### src/rtl/writeback_arbiter_pkg.sv
// Shared core definitions for the writeback path: data width, register-number
// width, source-select encoding and a register-range helper.
package writeback_arbiter_pkg;

    localparam int CORE_XLEN = 32;
    localparam int REG_NUM_W = 6;

    typedef enum logic {
        SRC_ALU = 1'b0,
        SRC_LSU = 1'b1
    } src_sel_e;

    // True for a register that exists and is writable (not x0, below size).
    function automatic logic rd_writable(input logic [REG_NUM_W-1:0] rd, input int size);
        return (rd != '0) && (int'(rd) < size);
    endfunction

endpackage

### src/rtl/wb_scoreboard.sv
// Pending-write scoreboard: one saturating 2-bit counter per architectural
// register (x0 excluded), plus combinational busy lookups for two sources.
module wb_scoreboard
    import writeback_arbiter_pkg::*;
#(
    parameter int REG_FILE_SIZE = 32
) (
    input  logic                 clk,
    input  logic                 rst,
    input  logic                 inc_en,
    input  logic [REG_NUM_W-1:0] inc_rd,
    input  logic                 dec_en,
    input  logic [REG_NUM_W-1:0] dec_rd,
    input  logic [REG_NUM_W-1:0] rs1_num,
    input  logic [REG_NUM_W-1:0] rs2_num,
    output logic                 rs1_busy,
    output logic                 rs2_busy,
    output logic                 err_overflow
);

    logic [1:0]               r_cnt [1:REG_FILE_SIZE-1];
    logic                     r_err_overflow;
    logic                     w_inc_ok;
    logic [REG_FILE_SIZE-1:1] w_inc_hit;
    logic [REG_FILE_SIZE-1:1] w_dec_hit;
    logic                     w_rs1_busy;
    logic                     w_rs2_busy;

    assign w_inc_ok = inc_en && rd_writable(inc_rd, REG_FILE_SIZE);

    // Decode which counter (if any) is incremented and decremented this edge.
    always_comb begin
        w_inc_hit = '0;
        w_dec_hit = '0;
        for (int i = 1; i < REG_FILE_SIZE; i++) begin
            w_inc_hit[i] = w_inc_ok && (inc_rd == REG_NUM_W'(i));
            w_dec_hit[i] = dec_en && (dec_rd == REG_NUM_W'(i));
        end
    end

    // Counter update: coincident inc/dec cancel, inc saturates at 3 and flags.
    always_ff @(posedge clk) begin
        if (rst) begin
            for (int i = 1; i < REG_FILE_SIZE; i++) begin
                r_cnt[i] <= 2'd0;
            end
            r_err_overflow <= 1'b0;
        end else begin
            for (int i = 1; i < REG_FILE_SIZE; i++) begin
                if (w_inc_hit[i] && !w_dec_hit[i]) begin
                    if (r_cnt[i] == 2'd3) begin
                        r_err_overflow <= 1'b1;
                    end else begin
                        r_cnt[i] <= r_cnt[i] + 2'd1;
                    end
                end else if (w_dec_hit[i] && !w_inc_hit[i] && (r_cnt[i] != 2'd0)) begin
                    r_cnt[i] <= r_cnt[i] - 2'd1;
                end
            end
        end
    end

    // Busy lookup; x0 and out-of-range numbers never match a counter.
    always_comb begin
        w_rs1_busy = 1'b0;
        w_rs2_busy = 1'b0;
        for (int i = 1; i < REG_FILE_SIZE; i++) begin
            if ((rs1_num == REG_NUM_W'(i)) && (r_cnt[i] != 2'd0)) w_rs1_busy = 1'b1;
            if ((rs2_num == REG_NUM_W'(i)) && (r_cnt[i] != 2'd0)) w_rs2_busy = 1'b1;
        end
    end

    assign rs1_busy     = w_rs1_busy;
    assign rs2_busy     = w_rs2_busy;
    assign err_overflow = r_err_overflow;

endmodule

### src/rtl/writeback_arbiter.sv
// Two-source writeback arbiter (ALU, LSU) with round-robin on contention,
// a registered register-file write port and a pending-write scoreboard.
module writeback_arbiter
    import writeback_arbiter_pkg::*;
#(
    parameter int REG_FILE_SIZE = 32,
    parameter int XLEN          = CORE_XLEN
) (
    input  logic                 clk,
    input  logic                 rst,
    input  logic                 alu_valid,
    output logic                 alu_ready,
    input  logic [REG_NUM_W-1:0] alu_rd,
    input  logic [XLEN-1:0]      alu_data,
    input  logic                 lsu_valid,
    output logic                 lsu_ready,
    input  logic [REG_NUM_W-1:0] lsu_rd,
    input  logic [XLEN-1:0]      lsu_data,
    input  logic                 issue_valid,
    input  logic [REG_NUM_W-1:0] issue_rd,
    input  logic [REG_NUM_W-1:0] rs1_num,
    input  logic [REG_NUM_W-1:0] rs2_num,
    output logic                 rs1_busy,
    output logic                 rs2_busy,
    output logic                 wb_write_en,
    output logic [REG_NUM_W-1:0] wb_reg_num,
    output logic [XLEN-1:0]      wb_data,
    output logic                 err_bad_reg,
    output logic                 err_overflow
);

    // r_rr_ptr names the source that wins the next contended cycle.
    src_sel_e             r_rr_ptr;
    logic                 r_wb_write_en;
    logic [REG_NUM_W-1:0] r_wb_reg_num;
    logic [XLEN-1:0]      r_wb_data;
    logic                 r_err_bad_reg;

    logic                 w_contended;
    logic                 w_alu_ready;
    logic                 w_lsu_ready;
    logic                 w_accept;
    src_sel_e             w_grant_src;
    logic [REG_NUM_W-1:0] w_sel_rd;
    logic [XLEN-1:0]      w_sel_data;

    assign w_contended = alu_valid && lsu_valid;

    // Grant from valids and pointer only, so ready has no path from rd/data.
    always_comb begin
        w_alu_ready = 1'b0;
        w_lsu_ready = 1'b0;
        w_grant_src = SRC_ALU;
        if (!rst) begin
            if (w_contended) begin
                w_grant_src = r_rr_ptr;
                w_alu_ready = (r_rr_ptr == SRC_ALU);
                w_lsu_ready = (r_rr_ptr == SRC_LSU);
            end else if (alu_valid) begin
                w_grant_src = SRC_ALU;
                w_alu_ready = 1'b1;
            end else if (lsu_valid) begin
                w_grant_src = SRC_LSU;
                w_lsu_ready = 1'b1;
            end
        end
    end

    assign w_accept   = w_alu_ready || w_lsu_ready;
    assign w_sel_rd   = (w_grant_src == SRC_LSU) ? lsu_rd   : alu_rd;
    assign w_sel_data = (w_grant_src == SRC_LSU) ? lsu_data : alu_data;

    // Register the accepted result and update pointer and sticky error.
    always_ff @(posedge clk) begin
        if (rst) begin
            r_rr_ptr      <= SRC_LSU;
            r_wb_write_en <= 1'b0;
            r_wb_reg_num  <= '0;
            r_wb_data     <= '0;
            r_err_bad_reg <= 1'b0;
        end else begin
            r_wb_write_en <= w_accept && rd_writable(w_sel_rd, REG_FILE_SIZE);
            if (w_accept) begin
                r_wb_reg_num <= w_sel_rd;
                r_wb_data    <= w_sel_data;
                if (int'(w_sel_rd) >= REG_FILE_SIZE) begin
                    r_err_bad_reg <= 1'b1;
                end
            end
            if (w_contended) begin
                r_rr_ptr <= (r_rr_ptr == SRC_ALU) ? SRC_LSU : SRC_ALU;
            end
        end
    end

    // Decrement is driven by the same registered write the register file
    // absorbs, so busy drops on the edge the new value lands.
    wb_scoreboard #(
        .REG_FILE_SIZE(REG_FILE_SIZE)
    ) u_scoreboard (
        .clk          (clk),
        .rst          (rst),
        .inc_en       (issue_valid),
        .inc_rd       (issue_rd),
        .dec_en       (r_wb_write_en),
        .dec_rd       (r_wb_reg_num),
        .rs1_num      (rs1_num),
        .rs2_num      (rs2_num),
        .rs1_busy     (rs1_busy),
        .rs2_busy     (rs2_busy),
        .err_overflow (err_overflow)
    );

    assign alu_ready   = w_alu_ready;
    assign lsu_ready   = w_lsu_ready;
    assign wb_write_en = r_wb_write_en;
    assign wb_reg_num  = r_wb_reg_num;
    assign wb_data     = r_wb_data;
    assign err_bad_reg = r_err_bad_reg;

endmodule

### config.mk
export PLATFORM = asap7
export DESIGN_NAME = writeback_arbiter
export DESIGN_NICKNAME = d
export VERILOG_FILES = /design/src/rtl/writeback_arbiter_pkg.sv /design/src/rtl/wb_scoreboard.sv /design/src/rtl/writeback_arbiter.sv
export SDC_FILE = /design/constraint.sdc
export NUM_CORES = 1
export LEC_CHECK = 0
export BUFFER_PORTS_ARGS = -buffer_cell BUFx2_ASAP7_75t_R
export CORE_MARGIN = 1
export CORE_UTILIZATION = 30
export CORNER = WC
export DETAILED_ROUTE_END_ITERATION = 8
export GPL_TIMING_DRIVEN = 0
export PLACE_DENSITY = 0.49
export SETUP_SLACK_MARGIN = 20.0
export SLEW_MARGIN = 40
export SYNTH_ARGS = -nofsm -noshare
export SYNTH_HDL_FRONTEND = slang
export SYNTH_HIERARCHICAL = 1
export SYNTH_MINIMUM_KEEP_SIZE = 0
export SYNTH_SLANG_ARGS = --single-unit
### constraint.sdc
# times in ps, capacitances in fF
create_clock -name clk -period 1470 [get_ports clk]
set_input_delay 73.5 -clock clk [delete_from_list [all_inputs] [get_ports clk]]
set_output_delay 73.5 -clock clk [all_outputs]
set_load 5 [all_outputs]
* After elaboration in Yosys (flattened, before gate mapping)
Memory sizes are Yosys's and may differ from the RTL's.
Cells that the tools add are included.
** Operators by class
- Add/sub/neg operators :: 62
- Order comparisons :: 3
- Equality and inequality tests :: 155
- Mux-type cells :: 453
- Bitwise gates (word level) :: 63
- Reductions and logical operators :: 319
** Operators by type and width (number)
- $mux 1 :: 389
- $eq 6x5->1 const B :: 64
- $logic_and 1x1->1 :: 222
- $eq 6x4->1 const B :: 32
- $mux 2 :: 62
- $eq 6x3->1 const B :: 16
- $add 2x1->2 const B :: 31
- $eq 2x2->1 const B :: 31
- $logic_not 1->1 :: 62
- $or 1x1->1 :: 62
- $reduce_bool 2->1 :: 31
- $sub 2x1->2 const B :: 31
- $eq 6x2->1 const B :: 8
- $mux 32 :: 1
- $eq 6x1->1 const B :: 4
- $lt 6x6->1 const B :: 2
- $reduce_bool 6->1 :: 2
- $ge 6x6->1 const B :: 1
- $mux 6 :: 1
- $reduce_and 2->1 :: 1
- $logic_or 1x1->1 :: 1
- $not 1->1 :: 1
** Storage, ports and cells
- Flip-flop bits (word level) :: 42
- Bits in writable memories :: 62
- Input bits :: 99
- Output and inout port bits :: 45
- Word-level logic and storage cells :: 1062
- Memories kept :: 1
** Memories
- u_scoreboard.r_cnt :: depth 31, bits a word 2, rd ports 31, clocked after memory_dff 0, write ports 31, line wb_scoreboard.sv:21 : logic [1:0] r_cnt [1:REG_FILE_SIZE-1];

* Longest topological paths before layout
Gate-level depths: netlist of the first run.
- Depth after elaboration :: 73
- Gate-level depth with buffers :: 10
- Depth with buffers taken out :: 8

* Modules after synthesis
Netlist of the first run, hierarchy kept.
** By module, submodules not included
- wb_scoreboard :: times used 1, cells each 724, area an instance 79.986 um^2, seq. area each 18.371 um^2
- writeback_arbiter :: times used 1, cells each 322, area an instance 36.129 um^2, seq. area each 11.956 um^2

* Worst setup path before layout of the first run
OpenSTA, ideal clock, no wires.
- Path type :: reg-to-reg
- From :: register r_wb_reg_num[4], in the netlist wb_reg_num[4]
- To :: register u_scoreboard.r_err_overflow, in the netlist u_scoreboard/err_overflow
- Arrival :: 562.3 ps
- Required time :: 1460.8 ps
- Path slack :: 898.6 ps
- Cell stages (with the launch flop) :: 9
- Buffers on the path :: 0
- Cells stage by stage :: DFFHQNx1 INVx1 INVx1 OR4x1 OA211x2 AO33x2 OR5x1 OR5x1 OA21x2
** On the way
- Longest elaborated chain between the ends :: 72
- Elaborated cells on any way between the ends :: 192
- Those cells by class :: eq/ne: 31; mux: 68; reduce/logical: 93
** Ends and longest elaborated chain
- from (decl) :: line writeback_arbiter.sv:35 : logic [REG_NUM_W-1:0] r_wb_reg_num;
- from (signal assigned) :: line writeback_arbiter.sv:84 : r_wb_reg_num <= w_sel_rd;
- $eq 6x1->1 :: line wb_scoreboard.sv:37 : w_dec_hit[i] = dec_en && (dec_rd == REG_NUM_W'(i));
- $logic_and 1x1->1 :: line wb_scoreboard.sv:37
- $logic_not 1->1 :: line wb_scoreboard.sv:50 : if (w_inc_hit[i] && !w_dec_hit[i]) begin
- $logic_and 1x1->1 :: line wb_scoreboard.sv:50
- $mux 1 :: line wb_scoreboard.sv:50
- $mux 1 :: line wb_scoreboard.sv:51 : if (r_cnt[i] == 2'd3) begin
- $mux 1 :: line wb_scoreboard.sv:50
- $mux 1 :: line wb_scoreboard.sv:43 : if (rst) begin
- [56 not listed]
- $mux 1 :: line wb_scoreboard.sv:51
- $mux 1 :: line wb_scoreboard.sv:50
- $mux 1 :: line wb_scoreboard.sv:51
- $mux 1 :: line wb_scoreboard.sv:50
- $mux 1 :: line wb_scoreboard.sv:51
- $mux 1 :: line wb_scoreboard.sv:50
- $mux 1 :: line wb_scoreboard.sv:51
- $mux 1 (*) :: line wb_scoreboard.sv:50
- to (signal assigned) :: line wb_scoreboard.sv:47 : r_err_overflow <= 1'b0;
- to (signal assigned) :: line wb_scoreboard.sv:52 : r_err_overflow <= 1'b1;
- to (decl) :: line wb_scoreboard.sv:22 : logic r_err_overflow;
Every way passes the cells marked *; elsewhere a longest branch is shown, timed or not. The select of a mux whose other input is x is not followed.
A chain may end at the register's enable or synchronous reset.

==> out/results.tsv, run 1 <==
stage	metric	value	unit
clock_tree	h-tree-depth	3	
detailed_routing	wl_m4	360	um
sta	fin_ws	766	ps
setup_path	path_class	reg -> out	
clock_tree	numClockSinks	104	
clock_tree	cts_resized	0	
sta	worst_slew_pin_slew	124	ps
power_and_ir_drop	vdd_drop_max	0.000462	V
setup_path	max_stage_delay	110	ps
logic_synthesis	synth_cell_type_count	38	
logic_synthesis	synth_seq_area_share	0.261	
layout	final_area	132	sq um
logic_synthesis	ys_ff_latch	104	
setup_path	worstPathCellList	INVx1 -> OA21x2 -> AO32x1 -> OR3x1 -> OR4x1 -> OR4x1 -> OA211x2 -> BUFx2 -> BUFx2	
detailed_routing	wl_m3	1680	um
floorplanning	coreArea	381	sq um
detailed_routing	wl_per_cell	2.62	um
global_routing	grtUsageTotal	0.0881	
layout	insertedDiodeCount	0	
sta	tns	0	ps
sta	max-slew-margin-rel	0.611	
setup_path	required	1397	ps
detailed_routing	vias	10200	
place	gp_congestion	0.620	
floorplanning	die-area	470	sq um
logic_synthesis	avgSynthCellArea	0.111	sq um
setup_path	worstPathArrival	631	ps
sta	drv_slew	0	
power_and_ir_drop	p_total	149	uW
outcome	status	completed	
floorplanning	die_width	21.7	um
detailed_routing	via_per_inst	7.62	
sta	finalCritPeriodShare	0.479	
power_and_ir_drop	p_int	101	uW
min_path	hp-class	in -> reg	
clock_tree	cts_buffers	9	
detailed_routing	drcViolationCount	0	
place	pre_cts_ws	866	ps
logic_synthesis	yosysWarnings	34	
layout	largest_reg_flops	62	
sta	setup_viol	0	
logic_synthesis	synthCells	1046	
setup_path	crit_path_top_delay_cell	DFFHQNx1	
detailed_routing	ant_nets	0	
sta	max_freq	1.42	GHz
clock_tree	postCtsHoldBufs	0	
detailed_routing	drt-initial-drc-count	242	
sta	grt_setup_unrepaired	no	
global_routing	grt_pass1_vias	9273	
power_and_ir_drop	p_comb_frac	0.260	
detailed_routing	drt_first_pass_iters	5	
power_and_ir_drop	p_leak	1700	nW
setup_path	cp-start-kind	flop	
clock_tree	clk_pin_slew_worst_paths	51	ps
sta	fin_skew	10.7	ps
detailed_routing	routed_wl	3520	um
clock_tree	clockBufferDepth	2	
power_and_ir_drop	switchingPower	47.1	uW
global_routing	grt-ovfl-total	0	
place	dp_hpwl	2810	um
clock_tree	cts_tree	done	
global_routing	grt_max_degree	18	
layout	finalNetCount	1294	
clock_tree	post_cts.repair.setup_buffers	0	
sta	final-hold-violation-count	0	
layout	syn_to_final_growth	14.1	%
floorplanning	die_h	21.7	um
setup_path	crit_fanout	5	
global_routing	grt_pass1_wl	5150	um
setup_path	endpoint_kind	output port	
place	portBuffers	138	
detailed_routing	highest_layer	M5	
layout	largest-register	u_scoreboard/r_cnt	
layout	final_layout_size_suffix_gt1_frac	0.371	
place	place_area	130	sq um
sta	hold_slack	7.64	ps
floorplanning	io_pins	144	
clock_tree	root_buffer	BUFx4	
clock_tree	clock_latency	107	ps
power_and_ir_drop	power_density	1130	nW/um^2
power_and_ir_drop	clock_power_share	0.271	
sta	period_minus_slack	704	ps
logic_synthesis	syn_area	116	sq um
floorplanning	start_util	0.305	
floorplanning	rows	72	
logic_synthesis	ys.flop_type	DFFHQNx1	
power_and_ir_drop	p_sw_frac	0.315	
logic_synthesis	async_flop_share	0	
power_and_ir_drop	p_seq_frac	0.469	
logic_synthesis	synth_nets	1145	
flow_run	maxCapViolations	0	
detailed_routing	drt-m2-wl	1370	um
[power by group through the flow]
stage | Combinational, mW | Sequential, mW | Clock, mW
after detailed placement | 0.0388 | 0.0729 | 0
final | 0.0388 | 0.0701 | 0.0405
after floorplan | 0.0281 | 0.0727 | 0
after global routing | 0.0405 | 0.0703 | 0.0435
after global placement | 0.0388 | 0.0729 | 0
after CTS | 0.0389 | 0.0701 | 0.0416
[cells in the mapped netlist (20+ instances only)]
master | number | area share
AO32x1 | 27 | 0.027
DFFHQNx1 | 104 | 0.26
NOR2x1 | 35 | 0.026
BUFx2 | 92 | 0.058
AND2x2 | 36 | 0.027
AO21x1 | 82 | 0.062
AND4x1 | 69 | 0.061
NAND2x1 | 114 | 0.086
OA211x2 | 71 | 0.071
AOI21x1 | 28 | 0.028
OA21x2 | 33 | 0.029
OR3x1 | 34 | 0.026
INVx1 | 128 | 0.048
OAI21x1 | 20 | 0.020
AND3x1 | 46 | 0.035
[cell type report]
class / instances / area [sq um]
fillers: 1974 / 249
well taps: 144 / 4.20
plain buffers: 112 / 8.66
clock inverters: 4 / 0.642
clock buffers: 11 / 1.43
repair buffers: 138 / 10.1
multi-input cells: 699 / 71.4
flip-flops and latches: 104 / 30.3
inverters: 131 / 5.77
[cells by family after synthesis]
| family | Yosys count | synth area share |
|---|---|---|
| AO/OA/AOI/OAI | 316 | 0.308 |
| flip-flops | 104 | 0.261 |
| AND/OR/NAND/NOR | 381 | 0.304 |
| XOR/XNOR | 2 | 0.00276 |
| buffers and inverters | 243 | 0.124 |
[worst paths after layout]
check,start,to,slack [ps],cells past startpoint
max,u_scoreboard/r_cnt[0][38],rs2_busy,766,9
min,rst,err_bad_reg,8,2
min reg2reg,err_bad_reg,err_bad_reg,79,1
max reg2reg,wb_reg_num[2],u_scoreboard/err_overflow,859,8
[critical path, delay by kind of cell (launching register included)]
family                 cells  cell delay (ps)
AOI/OAI and AO/OA          3              148
buffers and inverters      3              108
DFF                        1              110
and+or+nand+nor            3              157
[through the flow]
| stage | util | instances |
|---|---|---|
| 2_1_floorplan | - | 1046 |
| 3_3_place_gp | 0.342 | 1328 |
| 3_5_place_dp | 0.342 | 1328 |
| 4_1_cts | 0.348 | 1343 |
| 5_1_grt | 0.348 | 1343 |
| 6_report | 0.348 | 1343 |
[placed cells by master, fill, tap and decap left out, types with 4 or more instances in the layout]
| master | count |
|---|---|
| BUFx2 | 231 |
| INVx1 | 128 |
| NAND2x1 | 114 |
| DFFHQNx1 | 104 |
| AO21x1 | 82 |
| OA211x2 | 71 |
| AND4x1 | 69 |
| AND3x1 | 46 |
| AND2x2 | 36 |
| NOR2x1 | 35 |
| OR3x1 | 34 |
| OA21x2 | 33 |
| AOI21x1 | 28 |
| AO32x1 | 27 |
| OAI21x1 | 20 |
| BUFx3 | 16 |
| OR4x1 | 16 |
| OR2x2 | 13 |
| OA22x2 | 13 |
| AO22x1 | 11 |
| BUFx4 | 9 |
| OR5x1 | 8 |
| AOI211x1 | 7 |
| AOI22x1 | 7 |
| AO221x1 | 6 |
| OAI22x1 | 5 |
| AND5x1 | 4 |
| AO33x2 | 4 |
[per-layer routing]
layer  up-vias  track usage
M5           0       0.0257
M4         108       0.0367
M6           0            0
M7           -            0
M3         613        0.175
M2        5520        0.192
M1        3998            -
No activity file was read; power rests on OpenSTA's default activity.
==> run 2: changes to the inputs <==
PLACE_DENSITY = 0.51   (was 0.49)
clock period = 600 ps   (was 1470 ps; I/O delays follow)
==> out/results.tsv, run 2 (same netlist as run 1, synthesis figures left out) <==
stage	metric	value	unit
place	dpl.cell_count	1328	
layout	syn_to_final_growth	16.3	%
detailed_routing	drt-m2-wl	1400	um
sta	hold_slack	11.3	ps
place	gp_congestion	0.613	
sta	finalCritPeriodShare	0.977	
layout	largest_reg_flops	62	
clock_tree	clockBufferDepth	2	
setup_path	rr_endpoint	u_scoreboard/err_overflow	
detailed_routing	ant_nets	0	
clock_tree	numClockSinks	104	
setup_path	crit_fanout	2	
place	pre_cts_ws	17.7	ps
floorplanning	die-area	470	sq um
layout	largest-register	u_scoreboard/r_cnt	
min_path	hp-class	in -> reg	
setup_path	reg2regPathDepth	8	
floorplanning	rows	72	
sta	period_minus_slack	586	ps
min_path	min_to	wb_reg_num[5]	
floorplanning	die_h	21.7	um
detailed_routing	drt-initial-drc-count	223	
floorplanning	start_util	0.305	
layout	final_area	135	sq um
detailed_routing	via_per_inst	7.51	
layout	final_layout_size_suffix_gt1_frac	0.392	
place	place_area	130	sq um
outcome	status	completed	
place	portBuffers	138	
clock_tree	clock_latency	109	ps
detailed_routing	drcViolationCount	0	
floorplanning	coreArea	381	sq um
sta	final-hold-violation-count	0	
setup_path	required	570	ps
min_path	min_from	alu_rd[5]	
setup_path	r2r-start	wb_reg_num[2]	
setup_path	cp-start-kind	flop	
global_routing	grtUsageTotal	0.0876	
sta	max-slew-margin-rel	0.595	
setup_path	path_class	reg -> out	
sta	fin_skew	8.98	ps
clock_tree	cts_buffers	9	
floorplanning	die_width	21.7	um
clock_tree	h-tree-depth	3	
sta	worst_slew_pin_slew	130	ps
sta	drv_slew	0	
sta	fin_ws	13.6	ps
sta	grt_setup_unrepaired	yes	
detailed_routing	routed_wl	3490	um
global_routing	grt_pass1_vias	9334	
layout	layout_commonest_cell	BUFx2	
flow_run	maxCapViolations	0	
sta	tns	0	ps
detailed_routing	vias	10300	
detailed_routing	drt_first_pass_iters	4	
clock_tree	clk_pin_slew_worst_paths	52	ps
clock_tree	cts_tree	done	
setup_path	endpoint_kind	output port	
power_and_ir_drop	p_total	358	uW
global_routing	grt_pass1_wl	5150	um
global_routing	grt-ovfl-total	0	
setup_path	worstPathArrival	556	ps
detailed_routing	wl_per_cell	2.54	um
clock_tree	root_buffer	BUFx4	
layout	fin_util	0.354	
sta	setup_viol	0	
floorplanning	io_pins	144	
detailed_routing	wl_m4	392	um
place	dp_hpwl	2740	um
setup_path	regToRegSetupSlack	30	ps
power_and_ir_drop	vdd_drop_max	0.00118	V
layout	finalNonFillerCells	1370	
min_path	min_path_cells	5	
global_routing	grt_max_degree	20	
power_and_ir_drop	power_density	2650	nW/um^2
detailed_routing	wl_m3	1590	um
sta	max_freq	1.71	GHz
layout	finalNetCount	1320	
layout	insertedDiodeCount	0	
layout	layout_common_cells	BUFx2 (253), INVx1 (122), NAND2x1 (113), DFFHQNx1 (104), AO21x1 (82)	
power_and_ir_drop	p_leak	1760	nW
-- run 2: layout make-up --
cell class,count,area [sq um]
Sequential cell,104,30.3
Fill cell,1990,246
Tap cell,144,4.20
Timing Repair Buffer,166,12.2
Buffer,110,8.59
Clock inverter,7,1.41
Inverter,131,5.86
Clock buffer,9,0.919
Multi-Input combinational cell,699,71.5
-- run 2: worst max-delay path by stage --
stage	to	from	cells after the start
after CTS	rs2_busy	u_scoreboard/r_cnt[0][14]	9
after global placement	u_scoreboard/err_overflow	wb_reg_num[2]	8
final	rs2_busy	u_scoreboard/r_cnt[0][39]	8
after floorplan	u_scoreboard/err_overflow	wb_reg_num[4]	8
after detailed placement	u_scoreboard/err_overflow	wb_reg_num[4]	8
after global routing	rs2_busy	u_scoreboard/r_cnt[0][14]	9
-- run 2: routing by layer --
| metal | up-vias | global-route usage | share of wire |
|---|---|---|---|
| M1 | 4051 | - | - |
| M2 | 5519 | 0.194 | 0.40 |
| M3 | 631 | 0.166 | 0.46 |
| M4 | 86 | 0.0473 | 0.11 |
| M5 | 0 | 0.0218 | 0.029 |
| M6 | 0 | 0 | 0 |
| M7 | - | 0 | 0 |
-- run 2: where the power goes --
group | total, mW | switching (mW) | internal, mW | leakage [nW]
Combinational | 0.0942 | 0.0521 | 0.0406 | 1460
Clock | 0.0927 | 0.0642 | 0.0285 | 28.0
Sequential | 0.171 | 0.00405 | 0.167 | 274
-- run 2: worst max-delay path: stages, from the launching register on --
cell	delay [ps]
DFFHQNx1	98
INVx2	22
OA21x2	38
AO32x1	44
OR3x1	46
OR4x1	53
OR4x1	56
OA211x2	60
BUFx6f	32
-- run 2: timing repair --
action | CTS | global route
gates cloned | 0 | 0
hold buffers | 4 | 0
setup endpoints to repair | 3 | 3
setup buffers | 20 | 4
endpoints found under the hold margin | 3 | 0
pin swaps | 3 | 2
gates resized for setup | 14 | 3
